==> config.mk <==
export PLATFORM = asap7
export DESIGN_NAME = fetch_stage_unit
export DESIGN_NICKNAME = d
export VERILOG_FILES = /design/src/rtl/fetch_stage_unit.sv
export SDC_FILE = /design/constraint.sdc
export NUM_CORES = 1
export LEC_CHECK = 0
export ABC_AREA = 1
export BUFFER_PORTS_ARGS = -buffer_cell BUFx2_ASAP7_75t_R
export CAP_MARGIN = 20
export CORE_UTILIZATION = 40
export CORNER = TC
export DETAILED_ROUTE_END_ITERATION = 10
export PLACE_DENSITY = 0.66
export SETUP_SLACK_MARGIN = 20.0
export SYNTH_ARGS = -nofsm -noshare
export SYNTH_HDL_FRONTEND = slang
export SYNTH_SLANG_ARGS = --single-unit
==> constraint.sdc <==
# times in ps, capacitances in fF
create_clock -name clk -period 814 [get_ports clk]
set_input_delay 40.7 -clock clk [delete_from_list [all_inputs] [get_ports clk]]
set_output_delay 40.7 -clock clk [all_outputs]
set_load 2 [all_outputs]
==> src/rtl/fetch_stage_unit.sv <==
// IF stage: owns the PC, runs a single-outstanding imem handshake and drives the IF/ID register.
// One record per cycle with latency-1 memory; stall/flush park a returning word in a hold buffer.
module fetch_stage_unit #(
  parameter logic [31:0] RESET_PC  = 32'h0000_0000,
  parameter logic [31:0] NOP_INSTR = 32'h0000_0013
) (
  input  logic        clk,
  input  logic        rst,
  input  logic        stall,
  input  logic        flush,
  input  logic        redirect,
  input  logic [31:0] redirect_pc,
  output logic        imem_req,
  output logic [31:0] imem_addr,
  input  logic        imem_rvalid,
  input  logic [31:0] imem_rdata,
  output logic [31:0] instr,
  output logic [31:0] pc,
  output logic [31:0] pc_plus4,
  output logic        valid
);

  typedef enum logic [1:0] {S_REQ, S_WAIT, S_HOLD} state_t;

  state_t      state;
  logic [31:0] fetch_pc;
  logic [31:0] hold_instr;
  logic        drop;

  logic [31:0] fetch_pc_inc;
  logic [31:0] redirect_tgt;
  logic        resp_live;
  logic        advance;

  assign fetch_pc_inc = fetch_pc + 32'd4;
  assign redirect_tgt = redirect_pc & ~32'd3;
  assign resp_live    = (state == S_WAIT) && imem_rvalid && !drop;
  // A live response goes straight to IF/ID only when nothing holds or kills the stage.
  assign advance      = resp_live && !redirect && !flush && !stall;

  always_comb begin
    imem_req  = 1'b0;
    imem_addr = fetch_pc;
    if (!rst) begin
      if (state == S_REQ) begin
        imem_req = !redirect;
      end else if (advance) begin
        imem_req  = 1'b1;
        imem_addr = fetch_pc_inc;
      end
    end
  end

  always_ff @(posedge clk or posedge rst) begin
    if (rst) begin
      state      <= S_REQ;
      fetch_pc   <= RESET_PC;
      drop       <= 1'b0;
      hold_instr <= NOP_INSTR;
      instr      <= NOP_INSTR;
      pc         <= 32'd0;
      pc_plus4   <= 32'd0;
      valid      <= 1'b0;
    end else begin
      if (redirect || flush) begin
        instr <= NOP_INSTR;
        valid <= 1'b0;
      end else if (!stall) begin
        if (advance) begin
          instr    <= imem_rdata;
          pc       <= fetch_pc;
          pc_plus4 <= fetch_pc_inc;
          valid    <= 1'b1;
        end else if (state == S_HOLD) begin
          instr    <= hold_instr;
          pc       <= fetch_pc;
          pc_plus4 <= fetch_pc_inc;
          valid    <= 1'b1;
        end else begin
          instr <= NOP_INSTR;
          valid <= 1'b0;
        end
      end

      if (redirect) begin
        fetch_pc <= redirect_tgt;
        case (state)
          S_WAIT: begin
            // Without a response yet, the in-flight word must be swallowed when it lands.
            if (imem_rvalid) begin
              drop  <= 1'b0;
              state <= S_REQ;
            end else begin
              drop <= 1'b1;
            end
          end
          default: state <= S_REQ;
        endcase
      end else begin
        case (state)
          S_REQ: state <= S_WAIT;
          S_WAIT: begin
            if (imem_rvalid) begin
              if (drop) begin
                drop  <= 1'b0;
                state <= S_REQ;
              end else if (stall || flush) begin
                hold_instr <= imem_rdata;
                state      <= S_HOLD;
              end else begin
                fetch_pc <= fetch_pc_inc;
              end
            end
          end
          S_HOLD: begin
            if (!stall && !flush) begin
              fetch_pc <= fetch_pc_inc;
              state    <= S_REQ;
            end
          end
          default: state <= S_REQ;
        endcase
      end
    end
  end

endmodule

==> impl_metrics.toml, run 1 <==
[sta]
hold_viol_final = 1
post-route-period-util = 0.697
slew_headroom = 0.204
finalSetupViolCount = 0
holdWs_ps = -2.73
fmax_ghz = 1.76
drv_slew = 0
worst_pin_slew_ps = 255
tns_ps = 0
rsz0062_at_grt = "false"
finClkSkew_ps = 6.46
min_period_ps = 567

[placement]
place.gp.congestion = 0.546
dpl_cell_area_sq_um = 154
hpwl_um = 2050
io_buffers = 191

[pwr]
internal-power_mw = 0.567
power_frac_comb = 0.374
switching_share = 0.373
net-switching-power_mw = 0.337
clkPwrFrac = 0.219
p_per_area_nw_per_um2 = 5420
power.leakage_nw = 112
ir_drop_v = 0.00145
p_seq_frac = 0.407

[clock_tree]
cts.reportedPaths.clkPinSlew_ps = 18
cts-root-buf = "BUFx4"
cts_buffer_depth = 2
hold_buffers = 104
cts_tree = "built"
cts_max_level = 4
cts_made_buffers = 17
cts_setup_buffers = 0
cts_resized = 0
cts_sinks = 158
clock_latency_ps = 87

[critical_path]
crit_required_ps = 773
crit_top_cell = "NOR2x2"
crit_path_start_kind = "primary input"
arrival_ps = 526
crit_type = "primary input to output pin"
crit_buf_inv = 3
critPathMaxFanout = 35
cp_top_family = "simple AND/OR/NAND/NOR gates"
rrSetupSlack_ps = 352
crit_chain = "BUFx2, NOR2x2, NAND2x2, NOR2x2, NAND2x2, NOR2x2, BUFx3, NOR2x1, AOI21x1, BUFx2"
critPathMaxStageDelay_ps = 91
slowest_stage = "NOR2x2"
worstSetupEndpointType = "output pin"

[detailed_routing]
wl_m3_um = 1400
dr.first_iter.drc_count = 165
m4_length_um = 282
avgViaCountPerCell = 6.25
drt_pre_antenna_iters = 4
wl_per_cell_um = 1.89
final_antenna_net_count = 0
wirelength_um = 2930
vias = 9704
drc_errors = 0
wl_m2_um = 1150

[floorplanning]
die_h_um = 20.3
dieArea_sq_um = 411
rows = 67
coreArea_sq_um = 329
io_pins = 200
initial_core_util = 0.405
die_w_um = 20.3

[global_route]
grt_usage = 0.0892
grt_first_pass_wirelength_um = 4690
grt_max_degree = 111
grt_pass1_vias = 9327
overflow = 0

[status]
violations = "hold timing"
status = "finished, violations left"

[run]
maxCapViolations = 0

[yosys]
ys_types = 28
synth_area_leaders = "DFFASRHQNx1 45%, NAND2x1 11%, OAI21x1 8.3%"
postSynthAreaPerCell_sq_um = 0.137
synth_top_area_cell = "DFFASRHQNx1"
yosysSeqAreaShare = 0.449
synth_top_area_frac = 0.449
synth-seq-cells = 158
ys.warnings.count = 1
syn_area_sq_um = 133
post_synth_inst_count = 973

[worst_hold_path]
hold_path.class = "primary input to async pin"

[finish]
fill_cells = 1775
fin_nets = 1477
register_area_sq_um = 59.9
final_layout_size_suffix_gt1_frac = 0.309
fin_area_sq_um = 167
multi_input_comb_area_sq_um = 61.3
areaGrowthSynthToFinish_pct = 25.1
antenna_cells = 0
==> area by class of cell <==
| cell class | instances | share of cell area |
|---|---|---|
| Sequential cell | 158 | 0.359 |
| Tie cell | 164 | 0.0430 |
| Clock inverter | 12 | 0.00647 |
| Timing Repair Buffer | 308 | 0.136 |
| Inverter | 162 | 0.0427 |
| Clock buffer | 19 | 0.0223 |
| Multi-Input combinational cell | 596 | 0.367 |
| Tap cell | 134 | 0.0234 |
==> per-stage QoR <==
step                      hold WS (ps)  instances  total power [mW]  setup WS (ps)   util
after floorplan                   45.9       1135             0.619            148      -
after global placement            56.6       1413             0.702            233  0.468
after detailed placement          56.5       1413             0.705            224  0.468
after CTS                        0.621       1548             0.911            244  0.506
after global routing             -5.28       1553             0.941            215  0.507
final                            -2.73       1553             0.904            247  0.507
==> layer usage <==
| layer | global-route usage | share of wire | up-vias |
|---|---|---|---|
| M3 | 0.175 | 0.48 | 536 |
| M7 | 0 | 0 | - |
| M4 | 0.0292 | 0.096 | 108 |
| M2 | 0.209 | 0.39 | 5315 |
| M6 | 0 | 0 | 0 |
| M1 | - | - | 3745 |
| M5 | 0.0233 | 0.032 | 0 |
==> tightest hold or removal path: cells and delay by family <==
family,cells,cell delay (ps)
buffers and inverters,3,80
==> cells by family (layout without fill, tap and decap cells) <==
family | Yosys count | count (layout) | share of synthesized area
AND/OR/NAND/NOR | 315 | 315 | 0.215
buffers and inverters | 217 | 501 | 0.0910
other | 2 | 164 | 0.000656
XOR/XNOR | 19 | 19 | 0.0228
flip-flops | 158 | 158 | 0.449
AO/OA/AOI/OAI | 262 | 262 | 0.222
==> synthesized netlist by cell type <==
| library cell | count |
|---|---|
| AOI22x1 | 28 |
| OR2x2 | 2 |
| AND3x1 | 24 |
| AND2x2 | 29 |
| AOI21x1 | 43 |
| TIEHIx1 | 1 |
| TIELOx1 | 1 |
| XOR2x2 | 19 |
| DFFASRHQNx1 | 158 |
| BUFx3 | 12 |
| NAND2x2 | 2 |
| NOR3x1 | 2 |
| OR4x1 | 1 |
| NOR2x1 | 81 |
| BUFx6f | 9 |
| NAND2x1 | 161 |
| AO21x1 | 53 |
| AO31x2 | 1 |
| INVx1 | 162 |
| OR3x1 | 1 |
| OAI22x1 | 5 |
| BUFx2 | 29 |
| NAND3x1 | 5 |
| OAI21x1 | 95 |
| NOR2x2 | 6 |
| BUFx4f | 5 |
| AND3x4 | 1 |
| OA21x2 | 37 |
==> sequential cells by signal (all words and copies together) (netlist names) <==
name and count:
pc_plus4 30, pc 30, hold_instr 32, drop 1
valid 1, state 2, fetch_pc 30, instr 32
==> cells in the final DEF, fill, tap and decap left out, drive strengths merged <==
cell,instances
XOR2,19
NOR2,87
AO31,1
OA21,37
AO21,53
OR4,1
NAND3,5
INV,174
AOI21,43
NOR3,2
AOI22,28
TIELO,6
DFFASRHQN,158
OAI22,5
TIEHI,158
OAI21,95
BUF,327
AND3,25
NAND2,163
AND2,29
OR2,2
OR3,1
==> power groups by stage <==
stage	registers (mW)	clock network [mW]	logic, mW
6_report	0.368	0.198	0.339
5_1_grt	0.373	0.209	0.360
4_1_cts	0.368	0.201	0.342
3_5_place_dp	0.373	0	0.332
3_3_place_gp	0.372	0	0.330
2_1_floorplan	0.367	0	0.252
==> final timing paths <==
kind / depth (start not counted) / endpoint / start
worst min-delay path: 3 / drop / rst
worst max-delay path: 10 / imem_addr[16] / redirect
max in group asynchronous: 4 / instr[1] / rst
worst min register to register: 1 / pc_plus4[5] / pc_plus4[5]
worst max register to register: 7 / pc[21] / state[0]
min in group clk: 5 / fetch_pc[5] / redirect_pc[5]
No activity file was read; power rests on OpenSTA's default activity.
==> run 2, diff against run 1 <==
Settings changed: ABC_AREA 1 to 0, PLACE_DENSITY 0.66 to 0.69.
Clock period 814 ps to 510 ps, I/O delays scaled along.
==> run 2 against run 1 <==
The flow now finishes without violations. Sequential cell count did not move. Design area fell by 2.9%. Count of clock-buffer cells in the layout rose by 3. Via count rose by 0.96%. Wire length fell by 1.0%. Largest power group is now combinational logic.
==> impl_metrics.toml, run 2 <==
[sta]
finClkSkew_ps = 5.80
slew_headroom = 0.247
fmax_ghz = 2.07
hold_viol_final = 0
drv_slew = 0
finalSetupViolCount = 0
post-route-period-util = 0.948
holdWs_ps = 4.52
tns_ps = 0
worst_pin_slew_ps = 241
rsz0062_at_grt = "true"
min_period_ps = 484

[clock_tree]
cts-root-buf = "BUFx4"
cts_made_buffers = 17
cts.reportedPaths.clkPinSlew_ps = 18
cts_max_level = 4
cts_tree = "built"
cts_sinks = 158
clock_latency_ps = 85
cts_buffer_depth = 2

[finish]
final_common_cell = "BUFx2"
final_layout_size_suffix_gt1_frac = 0.432
reg_top3 = "hold_instr: 32 flops, instr: 32 flops"
areaGrowthSynthToFinish_pct = 35.4
antenna_cells = 0
fin_nets = 1438
fill_cells = 1448
most-common-layout-cells = "372 x BUFx2, 158 x DFFASRHQNx1, 158 x TIEHIx1"
instances_no_fill = 1507

[floorplanning]
io_pins = 200
rows = 63
initial_core_util = 0.408
die_h_um = 19.3
dieArea_sq_um = 372
die_w_um = 19.3
coreArea_sq_um = 293

[global_route]
overflow = 0
grt_pass1_vias = 9114
grt_usage = 0.0950
grt_first_pass_wirelength_um = 4550
grt_max_degree = 81

[pwr]
ir_drop_v = 0.00389
power.leakage_nw = 116
p_per_area_nw_per_um2 = 8730

[placement]
place.gp.congestion = 0.551
io_buffers = 191
hpwl_um = 1970
place_inst = 1273

[detailed_routing]
final_antenna_net_count = 0
vias = 9797
drt_pre_antenna_iters = 4
wirelength_um = 2900
dr.first_iter.drc_count = 261
avgViaCountPerCell = 6.50
wl_per_cell_um = 1.92
drc_errors = 0

[yosys]
yosys_most_used_dff = "DFFASRHQNx1"
yosysMostFrequentCell = "DFFASRHQNx1"
postSynthAreaPerCell_sq_um = 0.142
post_synth_inst_count = 842
synth_area_leaders = "DFFASRHQNx1 50%, OA21x2 5.9%, NAND2x1 5.8%"
ys.warnings.count = 1
synth_top_area_frac = 0.501
yosysSeqAreaShare = 0.501
syn_area_sq_um = 120
ys_top_cells_by_count = "158 x DFFASRHQNx1, 155 x INVx1, 79 x NAND2x1"
synth_top_area_cell = "DFFASRHQNx1"
async_flop_share = 1.00
ys_types = 29
synth-seq-cells = 158

[critical_path]
crit_path_start_kind = "flip-flop"
critPathMaxFanout = 7
worstSetupEndpointType = "output pin"
crit_required_ps = 485
arrival_ps = 458
crit_type = "flip-flop to output pin"
worst_r2r_path_depth = 8

[status]
status = "finished, final reports clean"

[worst_hold_path]
hold_path.class = "primary input to flip-flop"
whs_path_depth = 4

[run]
maxCapViolations = 0
run 2: cell types whose count changed after synthesis, moves of 10 or more:
cell | before | now
AND3x1 | 24 | 14
AO221x1 | 0 | 12
AO32x1 | 0 | 56
AOI21x1 | 43 | 3
AOI22x1 | 28 | 4
BUFx2 | 29 | 64
NAND2x1 | 161 | 79
NOR2x1 | 81 | 10
OA21x2 | 37 | 69
OAI21x1 | 95 | 14
OR2x2 | 2 | 19
OR3x1 | 1 | 25
XNOR2x2 | 0 | 25
XOR2x2 | 19 | 0
run 2: cell families (layout without fill, tap and decap cells):
family                    after synthesis  in the layout  share of synthesized area
AOI/OAI and AO/OA                     232            232                      0.210
buffers and inverters                 223            600                     0.0991
and+or+nand+nor                       194            194                      0.145
DFF                                   158            158                      0.501
xor gates and xnor gates               33             33                     0.0452
other                                   2            164                   0.000731
run 2: per-stage QoR:
stage                     worst slack (ps)  total power, mW  area (sq um)   util
final                                 26.4             1.41           162  0.553
after global routing                  10.9             1.46           162  0.553
after CTS                             19.3             1.41           160  0.547
after detailed placement              97.4             1.02           141  0.482
after global placement                99.9             1.02           141  0.482
after floorplan                        116            0.890           127      -
run 2: power breakdown:
group	switching (mW)	total [mW]	internal, mW	leakage [nW]
clock	0.150	0.333	0.183	7.42
sequential	0.0598	0.536	0.476	26.7
combinational	0.254	0.546	0.292	81.8
total	0.464	1.41	0.950	116
run 2: critical path, cell delays in order (launching register included):
cell and delay (ps):
DFFASRHQNx1 60, BUFx6f 24, OR4x1 45, OR4x1 46, OR5x2 69, OR3x2 46, OR3x1 37, XNOR2x1 24
BUFx3 21
run 2: final timing paths:
kind | slack, ps | from | end
hold / removal | 5 | imem_rdata[23] | instr[23]
setup reg to reg | 82 | state[0] | hold_instr[15]
max in group asynchronous | 344 | rst | pc_plus4[27]
hold reg to reg | 57 | instr[4] | instr[4]
min in group asynchronous | 15 | rst | fetch_pc[16]
setup / recovery | 26 | fetch_pc[17] | imem_addr[29]
run 2: layer usage:
layer  wire (um)  GRT usage  vias to the layer above
M2          1020      0.210                     5273
M7             0          0                        -
M1             -          -                     3651
M5           101     0.0249                        0
M6             0          0                        0
M4           351     0.0358                      129
M3          1430      0.195                      744
run 2: repair_timing:
action | 4_1_cts | 5_1_grt
hold buffers | 174 | 11
setup buffers | 7 | 10
endpoints found under the setup margin | 10 | 9
resized for setup | 2 | 6
cloned | 0 | 0
endpoints found under the hold margin | 134 | 11
pin swaps | 2 | 9
run 2: layout make-up:
cell class,count,area [sq um],area share
sequential,158,59.9,0.370
multi-input combinational,459,47.8,0.295
inverter,155,6.82,0.0421
clock buffer,22,4.30,0.0266
tie,164,7.17,0.0443
clock inverter,10,1.33,0.00819
tap,126,3.67,0.0227
timing repair buffer,413,31.0,0.191
